===== src/rtl/prog_loader_if.sv =====
// prog_loader_if: byte-stream link into the loader plus the instr_mem write port
// it drives.
//   s_valid/s_data  byte stream from the host (source side)
//   s_ready         loader can take a byte; transfer when s_valid && s_ready
//   mem_we          one-cycle write strobe per assembled word
//   mem_addr        word address into instr_mem
//   mem_wdata       assembled little-endian instruction word
// Modports: slave = the loader, master = the host / memory side.
interface prog_loader_if #(
    parameter int ADDR_WIDTH = 6
) ();
    logic                  s_valid;
    logic [7:0]            s_data;
    logic                  s_ready;
    logic                  mem_we;
    logic [ADDR_WIDTH-1:0] mem_addr;
    logic [31:0]           mem_wdata;

    modport slave (
        input  s_valid, s_data,
        output s_ready, mem_we, mem_addr, mem_wdata
    );

    modport master (
        output s_valid, s_data,
        input  s_ready, mem_we, mem_addr, mem_wdata
    );
endinterface


===== src/rtl/prog_loader.sv =====
// prog_loader: boot-time program loader in front of the core's instr_mem.
// It takes a framed byte stream (CNT_LO, CNT_HI, then N little-endian words),
// writes each word into instr_mem and holds the core in reset until the whole
// image is in place.
// Ports:
//   CLK         system clock, rising edge
//   RST         asynchronous active-low reset
//   load_req    one-cycle pulse, restarts a load from DONE or ERR
//   bus         prog_loader_if.slave: byte stream in, instr_mem write port out
//   core_rst_n  active-low reset to the core, high only in DONE
//   done        image loaded, core running
//   err         bad frame (bad count or checksum), core held in reset
// Optional feature: define PROG_LOADER_CHECKSUM_EN to require a trailing XOR
// checksum byte over all data bytes before the core is released.
// Every output is a flop.
module prog_loader #(
    parameter int ADDR_WIDTH = 6
) (
    input  logic          CLK,
    input  logic          RST,
    input  logic          load_req,
    prog_loader_if.slave  bus,
    output logic          core_rst_n,
    output logic          done,
    output logic          err
);

    localparam logic [16:0] MAX_WORDS = 17'(1) << ADDR_WIDTH;

    typedef enum logic [2:0] {
        HDR0,
        HDR1,
        DATA,
`ifdef PROG_LOADER_CHECKSUM_EN
        CSUM,
`endif
        DONE,
        ERR
    } state_t;

    state_t                state_q, state_d;
    logic [15:0]           cnt_q, cnt_d;       // word count N from the header
    logic [ADDR_WIDTH:0]   widx_q, widx_d;     // one bit wider so N==MAX_WORDS compares cleanly
    logic [1:0]            bcnt_q, bcnt_d;     // byte position inside the current word
    logic [23:0]           word_q, word_d;     // bytes 0..2 of the word being assembled
    logic                  s_ready_q, s_ready_d;
    logic                  mem_we_q, mem_we_d;
    logic [ADDR_WIDTH-1:0] mem_addr_q, mem_addr_d;
    logic [31:0]           mem_wdata_q, mem_wdata_d;
    logic                  done_q, done_d;
    logic                  err_q, err_d;
    logic                  core_rst_n_q, core_rst_n_d;
`ifdef PROG_LOADER_CHECKSUM_EN
    logic [7:0]            csum_q, csum_d;
`endif

    logic                  accept;
    logic [15:0]           n_hdr;
    logic [ADDR_WIDTH:0]   widx_inc;

    // Handshake uses the registered s_ready, so a byte presented in the cycle
    // a load_req is taken (s_ready still low) is never consumed.
    assign accept   = bus.s_valid && s_ready_q;
    assign n_hdr    = {bus.s_data, cnt_q[7:0]};
    assign widx_inc = widx_q + 1'b1;

    always_comb begin
        state_d     = state_q;
        cnt_d       = cnt_q;
        widx_d      = widx_q;
        bcnt_d      = bcnt_q;
        word_d      = word_q;
        mem_we_d    = 1'b0;
        mem_addr_d  = mem_addr_q;
        mem_wdata_d = mem_wdata_q;
`ifdef PROG_LOADER_CHECKSUM_EN
        csum_d      = csum_q;
`endif

        case (state_q)
            HDR0: begin
                if (accept) begin
                    cnt_d[7:0] = bus.s_data;
                    state_d    = HDR1;
                end
            end
            HDR1: begin
                if (accept) begin
                    cnt_d[15:8] = bus.s_data;
                    widx_d      = '0;
                    bcnt_d      = '0;
`ifdef PROG_LOADER_CHECKSUM_EN
                    csum_d      = '0;
`endif
                    if (n_hdr == 16'd0 || {1'b0, n_hdr} > MAX_WORDS)
                        state_d = ERR;
                    else
                        state_d = DATA;
                end
            end
            DATA: begin
                if (accept) begin
`ifdef PROG_LOADER_CHECKSUM_EN
                    csum_d = csum_q ^ bus.s_data;
`endif
                    if (bcnt_q == 2'd3) begin
                        mem_we_d    = 1'b1;
                        mem_addr_d  = widx_q[ADDR_WIDTH-1:0];
                        mem_wdata_d = {bus.s_data, word_q};
                        widx_d      = widx_inc;
                        bcnt_d      = '0;
                        if (16'(widx_inc) == cnt_q) begin
`ifdef PROG_LOADER_CHECKSUM_EN
                            state_d = CSUM;
`else
                            state_d = DONE;
`endif
                        end
                    end else begin
                        word_d[{bcnt_q, 3'b000} +: 8] = bus.s_data;
                        bcnt_d = bcnt_q + 2'd1;
                    end
                end
            end
`ifdef PROG_LOADER_CHECKSUM_EN
            CSUM: begin
                if (accept)
                    state_d = (bus.s_data == csum_q) ? DONE : ERR;
            end
`endif
            DONE, ERR: begin
                if (load_req) begin
                    state_d = HDR0;
                    cnt_d   = '0;
                    widx_d  = '0;
                    bcnt_d  = '0;
                    word_d  = '0;
`ifdef PROG_LOADER_CHECKSUM_EN
                    csum_d  = '0;
`endif
                end
            end
            default: state_d = HDR0;
        endcase

        // Outputs follow the next state, except done/core_rst_n which wait a
        // full cycle in DONE so the core comes out of reset only after the last
        // mem_we has landed.
        s_ready_d    = !(state_d == DONE || state_d == ERR);
        err_d        = (state_d == ERR);
        done_d       = (state_q == DONE) && (state_d == DONE);
        core_rst_n_d = (state_q == DONE) && (state_d == DONE);
    end

    always_ff @(posedge CLK or negedge RST) begin
        if (!RST) begin
            state_q      <= HDR0;
            cnt_q        <= '0;
            widx_q       <= '0;
            bcnt_q       <= '0;
            word_q       <= '0;
            s_ready_q    <= 1'b0;
            mem_we_q     <= 1'b0;
            mem_addr_q   <= '0;
            mem_wdata_q  <= '0;
            done_q       <= 1'b0;
            err_q        <= 1'b0;
            core_rst_n_q <= 1'b0;
`ifdef PROG_LOADER_CHECKSUM_EN
            csum_q       <= '0;
`endif
        end else begin
            state_q      <= state_d;
            cnt_q        <= cnt_d;
            widx_q       <= widx_d;
            bcnt_q       <= bcnt_d;
            word_q       <= word_d;
            s_ready_q    <= s_ready_d;
            mem_we_q     <= mem_we_d;
            mem_addr_q   <= mem_addr_d;
            mem_wdata_q  <= mem_wdata_d;
            done_q       <= done_d;
            err_q        <= err_d;
            core_rst_n_q <= core_rst_n_d;
`ifdef PROG_LOADER_CHECKSUM_EN
            csum_q       <= csum_d;
`endif
        end
    end

    assign bus.s_ready   = s_ready_q;
    assign bus.mem_we    = mem_we_q;
    assign bus.mem_addr  = mem_addr_q;
    assign bus.mem_wdata = mem_wdata_q;
    assign done          = done_q;
    assign err           = err_q;
    assign core_rst_n    = core_rst_n_q;

endmodule

===== src/flat_wrapper.sv =====
// flat-port wrapper written by rule: the top's interface ports become plain ports
module prog_loader_flat 
#(
    parameter int ADDR_WIDTH = 6
)
  (CLK, RST, load_req, core_rst_n, done, err, bus_s_valid, bus_s_data, bus_s_ready, bus_mem_we, bus_mem_addr, bus_mem_wdata);
  prog_loader_if #(.ADDR_WIDTH(ADDR_WIDTH)) bus_i ();
  input  logic CLK;
  input  logic RST;
  input  logic load_req;
  output logic core_rst_n;
  output logic done;
  output logic err;
  input wire logic [$bits(bus_i.s_valid)-1:0] bus_s_valid;
  input wire logic [$bits(bus_i.s_data)-1:0] bus_s_data;
  output wire logic [$bits(bus_i.s_ready)-1:0] bus_s_ready;
  output wire logic [$bits(bus_i.mem_we)-1:0] bus_mem_we;
  output wire logic [$bits(bus_i.mem_addr)-1:0] bus_mem_addr;
  output wire logic [$bits(bus_i.mem_wdata)-1:0] bus_mem_wdata;
  assign bus_i.s_valid = bus_s_valid;
  assign bus_i.s_data = bus_s_data;
  assign bus_s_ready = bus_i.s_ready;
  assign bus_mem_we = bus_i.mem_we;
  assign bus_mem_addr = bus_i.mem_addr;
  assign bus_mem_wdata = bus_i.mem_wdata;
  prog_loader #(.ADDR_WIDTH(ADDR_WIDTH)) u_core (.CLK(CLK), .RST(RST), .load_req(load_req), .bus(bus_i), .core_rst_n(core_rst_n), .done(done), .err(err));
endmodule

===== config.mk =====
export PLATFORM = asap7
export DESIGN_NAME = prog_loader_flat
export DESIGN_NICKNAME = d
export VERILOG_FILES = /design/src/rtl/prog_loader_if.sv /design/src/rtl/prog_loader.sv /design/src/flat_wrapper.sv
export SDC_FILE = /design/constraint.sdc
export NUM_CORES = 1
export LEC_CHECK = 0
export BUFFER_PORTS_ARGS = -buffer_cell BUFx2_ASAP7_75t_R
export CAP_MARGIN = 10
export CORE_MARGIN = 0.75
export CORE_UTILIZATION = 35
export CORNER = TC
export DETAILED_ROUTE_END_ITERATION = 10
export GPL_TIMING_DRIVEN = 0
export PLACE_DENSITY = 0.61
export SLEW_MARGIN = 10
export SYNTH_ARGS = -nofsm -noshare
export SYNTH_HDL_FRONTEND = slang
export SYNTH_SLANG_ARGS = --single-unit
export TNS_END_PERCENT = 30

===== constraint.sdc =====
# times in ps, capacitances in fF
create_clock -name CLK -period 520 [get_ports CLK]
set_clock_uncertainty 15 [all_clocks]
set_input_delay 26 -clock CLK [delete_from_list [all_inputs] [get_ports CLK]]
set_output_delay 26 -clock CLK [all_outputs]
set_load 1 [all_outputs]

==> results_dict.tcl, run 1 <==
set metrics [dict create \
    drv_cap 0 \
    wl_per_cell_um 1.99 \
    grt.overflow.total 0 \
    grt_pass1_vias 4340 \
    r2r-start "u_core.state_q[1]" \
    routed-wl-m3_um 700 \
    period_share_pct 63.7 \
    synth_seq_cells 93 \
    core_area_um2 184 \
    clkSinkCount 93 \
    clk_pin_slew_ps 30 \
    antenna_cells 0 \
    synth_top_area_cell "DFFASRHQNx1" \
    slowest_stage "DFFASRHQNx1" \
    ys_top_cells_by_area "DFFASRHQNx1 54%, AO21x1 6.7%, AO32x1 6.2%" \
    routed_wl_um 1450 \
    r2r_cells 7 \
    p_leak_nw 60.2 \
    grt_max_degree 42 \
    arrival_ps 381 \
    gp_congestion 0.547 \
    drt_first_pass_iters 4 \
    vias 4801 \
    drtAntennaViolNets 0 \
    cp_slowest_stage_delay_ps 88 \
    holdWs_ps 14.8 \
    worstPathCellList "INVx2 -> AND5x2 -> BUFx6f -> AND3x4 -> OAI22x1 -> AO32x1 -> BUFx2" \
    fmax_mhz 3020 \
    cp-end-kind "flop" \
    r2r_setup_slack_ps 189 \
    drc 0 \
    cts_root_buffer "BUFx4" \
    hold_depth 5 \
    die-area_um2 230 \
    cts_buffer_depth 2 \
    whs_endpoint "u_core.bus.mem_wdata[25]" \
    pre_cts_ws_ps 201 \
    drtIter0Drc 148 \
    drv_slew 0 \
    cp-start-kind "flop" \
    fill_cells 956 \
    start_util_pct 35.5 \
    viasPerCell 6.59 \
    finalCriticalPeriod_ps 331 \
    syn_area_um2 65.4 \
    yosysSeqAreaShare_pct 53.9 \
    r2r-end "u_core.word_q[7]" \
    ioPinCount 55 \
    synth_cell_types 40 \
    post-dp-hpwl_um 995 \
    tightestPinTransition_ps 127 \
    cts_tree "built" \
    rows 50 \
    port_buffers 53 \
    avgSynthCellArea_um2 0.151 \
    min_from "bus_s_data[1]" \
    critPathMaxFanout 10 \
    synth_top_area_share_pct 53.9 \
    cts_buffers 9 \
    track_usage_pct 8.02 \
    ys.flop_type "DFFASRHQNx1" \
    die_h_um 15.2 \
    timing.setup.tns_ps 0 \
    yosys_warnings 1 \
    required_ps 570 \
    grt_pass1_wl_um 2280 \
    layout.nets 635 \
    layout_setup_ws_ps 189 \
    m4_length_um 158 \
    regArea_um2 35.3 \
    insertion_delay_ps 67 \
    drive_gt1_share_pct 31.1 \
    rsz0062_at_grt "false" \
    async_flop_share_pct 100 \
    area_delta_synth_final_pct 24.1 \
    status "completed" \
    critical_path_class "flop to flop" \
    htree_levels 3 \
    utilization_pct 44.0 \
    powerDensity_nw_per_um2 5820 \
    multi_input_area_um2 23.8 \
    cts-resized-gates 0 \
    critPathTopFamily "flip-flops" \
    hold_path.class "input port to flop" \
    setup_viol 0 \
    synth_cells 433 \
    slew_headroom_pct 60.4 \
    ir_worst_vdd_mv 1.60 \
    die_w_um 15.2 \
    wl_m2_um 554 \
    path_buf_inv 3 \
    report.final.hold_viol_count 0 \
]
worst min-delay path, cell delays in order:
cell and delay, ps:
BUFx2 15, BUFx2 17, BUFx2 23, AND3x1 18, AO21x1 17
cells in the final DEF, fill, tap and decap left out, types with 4 or more instances in the layout:
| cell type | count |
|---|---|
| NAND2x1 | 7 |
| OA21x2 | 34 |
| AOI21x1 | 7 |
| BUFx2 | 106 |
| AO32x1 | 35 |
| NOR2x1 | 6 |
| INVx1 | 90 |
| AND3x1 | 15 |
| INVx2 | 4 |
| AO21x1 | 50 |
| BUFx4 | 9 |
| DFFASRHQNx1 | 93 |
| INVx5 | 4 |
| AND4x1 | 8 |
| XNOR2x2 | 6 |
| TIEHIx1 | 93 |
| AND5x1 | 8 |
| OR3x1 | 5 |
| AND2x2 | 5 |
| OAI21x1 | 4 |
cells in the mapped netlist (2+ instances only):
cell type	n
AOI21x1	7
AND5x2	2
AO32x1	35
XOR2x2	3
NAND2x1	7
AND2x2	5
AO221x1	2
AND4x1	8
AND5x1	8
BUFx6f	2
OR2x2	2
XNOR2x2	6
AND3x4	3
OR3x1	5
AO21x1	50
NOR2x1	6
INVx2	4
OR4x1	3
BUFx2	22
AND3x1	15
INVx1	90
DFFASRHQNx1	93
OA21x2	34
OAI21x1	4
AOI22x1	2
logic make-up (layout without fill, tap and decap cells):
kind of cell           after synthesis  in the layout  synth area share [%]
AND/OR/NAND/NOR                     70             70                  11.6
XOR/XNOR                            10             10                  2.47
AO/OA/AOI/OAI                      139            139                  22.3
flip-flops                          93             93                  53.9
buffers and inverters              120            223                  9.59
other                                1             93                0.0669
registers in the layout, summed over array words and instances, names as in the netlist:
register	cells
u_core.done	1
u_core.word_q	24
u_core.bcnt_q	2
u_core.bus.s_ready	1
u_core.bus.mem_we	1
u_core.bus.mem_wdata	32
u_core.widx_q	7
u_core.bus.mem_addr	6
u_core.cnt_q	16
u_core.err	1
u_core.state_q	2
routing by layer:
| layer | global-route usage (%) | part of all wire, % | vias to the layer above |
|---|---|---|---|
| M3 | 15.8 | 48 | 321 |
| M4 | 1.91 | 11 | 45 |
| M5 | 2.27 | 2.5 | 0 |
| M2 | 19.3 | 38 | 2667 |
| M1 | - | - | 1768 |
| M6 | 0 | 0 | 0 |
| M7 | 0 | 0 | - |
metrics by stage:
stage	std cells	instance area [µm²]	total power (W)
after global placement	678	76.2	0.000336
after floorplan	525	69.4	0.000311
after CTS	727	81.1	0.000472
final	728	81.1	0.000472
after detailed placement	680	77.0	0.000340
after global routing	728	81.1	0.000489
cell type report:
type	count	share of cell area (%)
buffer	26	2.59
clock buffer	11	1.64
clock inverter	5	0.611
inverter	94	5.14
multi-input combinational	219	29.4
sequential	93	43.5
tap	100	3.59
tie	93	5.01
timing repair buffer	87	8.59
where the power goes:
group | total, W | internal, W | switching [W]
logic | 0.000157 | 0.0000718 | 0.0000850
registers | 0.000185 | 0.000163 | 0.0000211
clock network | 0.000131 | 0.0000532 | 0.0000778
total | 0.000472 | 0.000288 | 0.000184
worst max-delay path by stage:
stage,startpoint,endpoint,slack (ps),cells past startpoint
floorplan,u_core.widx_q[4],u_core.state_q[0],223,5
global placement,u_core.state_q[1],u_core.widx_q[1],203,7
detailed placement,u_core.state_q[1],u_core.widx_q[1],201,7
CTS,u_core.state_q[1],u_core.word_q[7],194,7
global route,u_core.state_q[1],u_core.word_q[7],183,7
finish,u_core.state_q[1],u_core.word_q[7],189,7
timing repair:
| action | CTS | global route |
|---|---|---|
| endpoints found under the hold margin | 99 | 1 |
| setup buffers | 0 | 0 |
| hold buffers | 31 | 1 |
Power figures use the tool's default switching activity.
==> run 2: changes to the inputs <==
Settings changed: ABC_AREA from default to 1, PLACE_DENSITY 0.61 to 0.63.
Clock period 520 ps to 300 ps, I/O delays scaled along.
==> run 2 against run 1 <==
  * Highest routed layer unchanged
  * Die area rose by 4.7%
  * Routed wire length shrank 1.9%
  * Non-clock buffer count up 12
  * Power grew to 3.0 times the previous value
  * Maximum frequency is 10% higher
  * Core utilization is 1.4 points higher
  * Critical path type unchanged
  * Sequential share of layout area down 3.1 points
  * Critical path depth up 2
  * Final area increased by 7.7%
  * The flow now finishes with violations (negative setup slack)
==> results_dict.tcl, run 2 <==
set metrics [dict create \
    synth_cells 458 \
    synth.most_common_cell "DFFASRHQNx1" \
    powerDensity_nw_per_um2 16300 \
    rsz0062_at_grt "true" \
    routed-wl-m3_um 703 \
    yosys_warnings 1 \
    timing.setup.tns_ps -0.757 \
    layout_setup_ws_ps -0.658 \
    hold_depth 5 \
    htree_levels 3 \
    status "finished with violations" \
    core_area_um2 193 \
    utilization_pct 45.4 \
    p_leak_nw 65.3 \
    viasPerCell 6.20 \
    m4_length_um 112 \
    die_h_um 15.5 \
    critical_path_class "flop to flop" \
    drtAntennaViolNets 0 \
    start_util_pct 35.7 \
    finalCriticalPeriod_ps 301 \
    slowest_stage "DFFASRHQNx1" \
    fmax_mhz 3330 \
    arrival_ps 332 \
    drv_cap 0 \
    clkSinkCount 93 \
    port_buffers 54 \
    grt_max_degree 40 \
    drv_slew 0 \
    drt_first_pass_iters 3 \
    rows 51 \
    die-area_um2 241 \
    vias 4783 \
    cp-end-kind "flop" \
    slew_headroom_pct 71.6 \
    layout.nets 678 \
    area_delta_synth_final_pct 26.9 \
    final_cell_mix "93 x BUFx2, 93 x DFFASRHQNx1, 93 x TIEHIx1, 60 x INVx1, 55 x OAI21x1" \
    avgSynthCellArea_um2 0.150 \
    syn_area_um2 68.8 \
    ioPinCount 55 \
    yosysSeqAreaShare_pct 51.2 \
    synth_cell_types 32 \
    die_w_um 15.5 \
    async_flop_share_pct 100 \
    cts_buffers 9 \
    violations "negative setup slack" \
    track_usage_pct 7.42 \
    ir_worst_vdd_mv 4.19 \
    r2r_cells 9 \
    cts_tree "built" \
    cts_buffer_depth 2 \
    critPathMaxFanout 8 \
    grt.overflow.total 0 \
    whs_endpoint "u_core.cnt_q[7]" \
    drive_gt1_share_pct 31.5 \
    cp-start-kind "flop" \
    r2r-end "u_core.word_q[20]" \
    routed_wl_um 1420 \
    synth_common_cells "93 x DFFASRHQNx1, 64 x NAND2x1, 60 x INVx1" \
    wl_per_cell_um 1.84 \
    gp_congestion 0.540 \
    r2r_setup_slack_ps -0.7 \
    holdWs_ps 4.07 \
    period_share_pct 100 \
    largest_register_ffs 32 \
    setup_viol 2 \
    insertion_delay_ps 68 \
    synth_top_area_cell "DFFASRHQNx1" \
    required_ps 332 \
    wl_m2_um 574 \
    cp_slowest_stage_delay_ps 67 \
    drtIter0Drc 91 \
    hold_path.class "input port to flop" \
    post-dp-hpwl_um 1010 \
    tightestPinTransition_ps 90.9 \
    grt_pass1_wl_um 2310 \
    worstPathCellList "BUFx3 -> NAND2x2 -> NOR2x2 -> NOR2x2 -> BUFx6f -> OA21x2 -> AOI21x1 -> BUFx6f -> OAI21x1" \
    synth_top_area_share_pct 51.2 \
    report.final.hold_viol_count 0 \
    r2r-start "u_core.err" \
    clk_pin_slew_ps 29 \
    cts_root_buffer "BUFx4" \
    min_from "load_req" \
    synth_seq_cells 93 \
    ys_top_cells_by_area "DFFASRHQNx1 51%, OAI21x1 9.3%, NAND2x1 8.1%" \
    antenna_cells 0 \
    grt_pass1_vias 4590 \
    ys.flop_type "DFFASRHQNx1" \
    drc 0 \
]
## run 2: kinds of logic after synthesis
kind of cell    after synthesis  share of synthesized area, %
buf+inv                      84                          6.55
flops                        93                          51.2
xor+xnor                      9                          2.10
compound gates              117                          18.3
other cells                   1                        0.0635
simple gates                154                          21.7
## run 2: timing repair
item | CTS | global route
hold endpoints to repair | 146 | 0
resized for setup | 24 | 9
pin swaps | 3 | 8
gates cloned | 1 | 0
setup buffers | 8 | 9
hold buffers | 31 | 0
setup endpoints to repair | 86 | 71
## run 2: cell type report
cell class | count | area (µm²)
well taps | 102 | 2.97
multi-input cells | 280 | 29.8
clock buffers | 10 | 1.09
fillers | 956 | 105
flip-flops and latches | 93 | 35.3
tie cells | 93 | 4.07
repair buffers | 105 | 8.84
plain buffers | 20 | 2.03
clock inverters | 5 | 0.437
inverters | 64 | 2.90
## run 2: routing by layer
layer | vias to the layer above | part of all wire, % | track usage [%]
M3 | 205 | 49 | 14.8
M2 | 2747 | 40 | 17.5
M5 | 0 | 2.2 | 1.44
M7 | - | 0 | 0
M4 | 33 | 7.9 | 2.56
M1 | 1798 | - | -
M6 | 0 | 0 | 0
## run 2: how the worst max path moves through the flow
stage / startpoint / end / slack (ps) / cells after the start
final: u_core.err / u_core.word_q[20] / -0.7 / 9
after global routing: u_core.err / u_core.word_q[20] / -11 / 9
after CTS: u_core.err / u_core.bus.mem_wdata[16] / -1 / 8
after detailed placement: u_core.err / u_core.bus.mem_wdata[19] / -33 / 7
after global placement: u_core.err / u_core.word_q[17] / -28 / 7
after floorplan: u_core.err / u_core.word_q[10] / -2 / 7
## run 2: power by group
group          switching, W  internal (W)  total (W)
clock network      0.000127     0.0000737   0.000201
logic              0.000341      0.000277   0.000619
registers          0.000103      0.000501   0.000604
## run 2: stage by stage
| step | power, W | setup slack [ps] | cell area [µm²] | instances |
|---|---|---|---|---|
| 6_report | 0.00142 | -0.658 | 87.4 | 772 |
| 5_1_grt | 0.00148 | -10.9 | 87.4 | 772 |
| 4_1_cts | 0.00142 | -1.37 | 86.3 | 763 |
| 3_5_place_dp | 0.00118 | -33.1 | 80.7 | 708 |
| 3_3_place_gp | 0.00116 | -27.7 | 79.9 | 706 |
| 2_1_floorplan | 0.00105 | -1.62 | 73.0 | 550 |
## run 2: worst max-delay path: cells and delay by family, from the launching register on
family	cells	cell delay, ps
and+or+nand+nor	3	60
DFF	1	67
buffers and inverters	3	82
AOI/OAI and AO/OA	3	51
==> run 3: changes to the inputs <==
--- a/config.mk
+++ b/config.mk
@@ -16,2 +16,3 @@
 export PLACE_DENSITY = 0.63
+export SKIP_LAST_GASP = 1
 export SLEW_MARGIN = 10
--- a/constraint.sdc
+++ b/constraint.sdc
@@ -5,2 +5,2 @@
 set_output_delay 15 -clock CLK [all_outputs]
-set_load 1 [all_outputs]
+set_load 2 [all_outputs]
==> run 3 against run 2 <==
  * The flow still finishes with violations (negative setup slack)
  * Sequential cell count stayed put
  * Sequential share of layout area grew 0.28 points
  * First-iteration DRC count shrank 1.1%
  * Maximum frequency fell by 0.25%
  * Final area is 0.70% lower
  * Combinational power is 2% higher
  * Sequential power is essentially flat
  * Routed wire length shrank 0.42%
  * Register-to-register slack barely moved
  * Via count is 0.79% lower
==> results_dict.tcl, run 3 (synthesized netlist as in run 2, its figures left out) <==
set metrics [dict create \
    htree_levels 3 \
    routed_wl_um 1420 \
    grt.overflow.total 0 \
    port_buffers 54 \
    wl_per_cell_um 1.84 \
    gp_congestion 0.540 \
    post-dp-hpwl_um 1010 \
    largest_register_ffs 32 \
    status "finished with violations" \
    p_leak_nw 63.9 \
    area_delta_synth_final_pct 26.1 \
    critPathMaxFanout 10 \
    rsz0062_at_grt "true" \
    final_cell_mix "93 x BUFx2, 93 x DFFASRHQNx1, 93 x TIEHIx1, 60 x INVx1, 55 x OAI21x1" \
    fill_cells 951 \
    cp-start-kind "flop" \
    cp-end-kind "flop" \
    die_w_um 15.5 \
    m4_length_um 106 \
    cts_root_buffer "BUFx4" \
    fmax_mhz 3320 \
    top_layer "M5" \
    pre_cts_ws_ps -33.1 \
    insertion_delay_ps 67 \
    slew_headroom_pct 71.7 \
    arrival_ps 332 \
    track_usage_pct 7.42 \
    r2r_cells 8 \
    ir_worst_vdd_mv 4.15 \
    utilization_pct 45.1 \
    core_area_um2 193 \
    grt_pass1_vias 4593 \
    worstPathCellList "BUFx3 -> NAND2x1 -> NOR2x2 -> AND2x4 -> NAND2x2 -> BUFx6f -> AOI21x1 -> OAI21x1" \
    drt_first_pass_iters 4 \
    setup_viol 2 \
    p_total_w 0.00144 \
    drtIter0Drc 90 \
    vias 4745 \
    wl_m2_um 573 \
    routed-wl-m3_um 706 \
    layout_setup_ws_ps -1.42 \
    multi_input_area_um2 29.7 \
    slowest_stage "DFFASRHQNx1" \
    powerDensity_nw_per_um2 16500 \
    start_util_pct 35.7 \
    grt_max_degree 40 \
    cts_buffers 9 \
    hold_path.class "input port to flop" \
    violations "negative setup slack" \
    regArea_um2 35.3 \
    rows 51 \
    report.final.hold_viol_count 0 \
    drive_gt1_share_pct 30.8 \
    cp_slowest_stage_delay_ps 67 \
    drv_cap 0 \
    clkSinkCount 93 \
    die-area_um2 241 \
    grt_pass1_wl_um 2310 \
    cts_tree "built" \
    ioPinCount 55 \
    hold_depth 5 \
    clk_pin_slew_ps 30 \
    period_share_pct 100 \
    finalCriticalPeriod_ps 301 \
    antenna_cells 0 \
    die_h_um 15.5 \
    viasPerCell 6.18 \
    layout.nets 674 \
    cts_buffer_depth 2 \
    holdWs_ps 3.62 \
    drv_slew 0 \
    drc 0 \
    critical_path_class "flop to flop" \
    drtAntennaViolNets 0 \
    required_ps 331 \
    tightestPinTransition_ps 90.6 \
]
[run 3: final cells by class]
class,count,share of cell area [%]
plain buffers,20,2.27
clock buffers,10,1.26
clock inverters,5,0.504
inverters,64,3.34
multi-input cells,280,34.2
flip-flops and latches,93,40.6
well taps,102,3.43
tie cells,93,4.69
repair buffers,101,9.68
[run 3: worst max-delay path, delay by kind of cell, from the launching register on]
| kind | cells | cell delay, ps |
|---|---|---|
| and+or+nand+nor | 4 | 86 |
| DFF | 1 | 67 |
| AOI/OAI and AO/OA | 2 | 55 |
| buffers and inverters | 2 | 53 |
[run 3: repair_timing]
action,4_1_cts,5_1_grt
gates resized for setup,18,8
pin swaps,1,1
cloned,1,0
setup buffers,8,5
hold buffers,31,0
endpoints found under the setup margin,86,87
endpoints found under the hold margin,146,0
[run 3: final timing paths]
kind,from,endpoint,slack [ps]
max,u_core.err,u_core.word_q[15],-1
min,load_req,u_core.cnt_q[7],4
max reg2reg,u_core.err,u_core.word_q[15],-1
min reg2reg,u_core.word_q[11],u_core.word_q[11],42
max in group asynchronous,RST,u_core.bus.mem_addr[5],167
min in group asynchronous,RST,u_core.bcnt_q[1],15
[run 3: report_power, final]
group	total (W)	internal, W	switching, W
logic	0.000630	0.000272	0.000358
registers	0.000604	0.000501	0.000103
clock network	0.000202	0.0000738	0.000128
total	0.00144	0.000846	0.000589
[run 3: routing by layer]
metal	global-route usage [%]	vias to the layer above
M1	-	1790
M2	17.5	2715
M3	14.8	207
M4	2.56	33
M5	1.44	0
M6	0	0
M7	0	-
[run 3: stage by stage]
stage | instances | area [µm²] | TNS, ps
5_1_grt | 768 | 86.8 | -231
4_1_cts | 763 | 86.1 | -174
3_5_place_dp | 708 | 80.7 | -1781
3_3_place_gp | 706 | 79.9 | -1363
6_report | 768 | 86.8 | -1.74
2_1_floorplan | 550 | 73.0 | -5.19
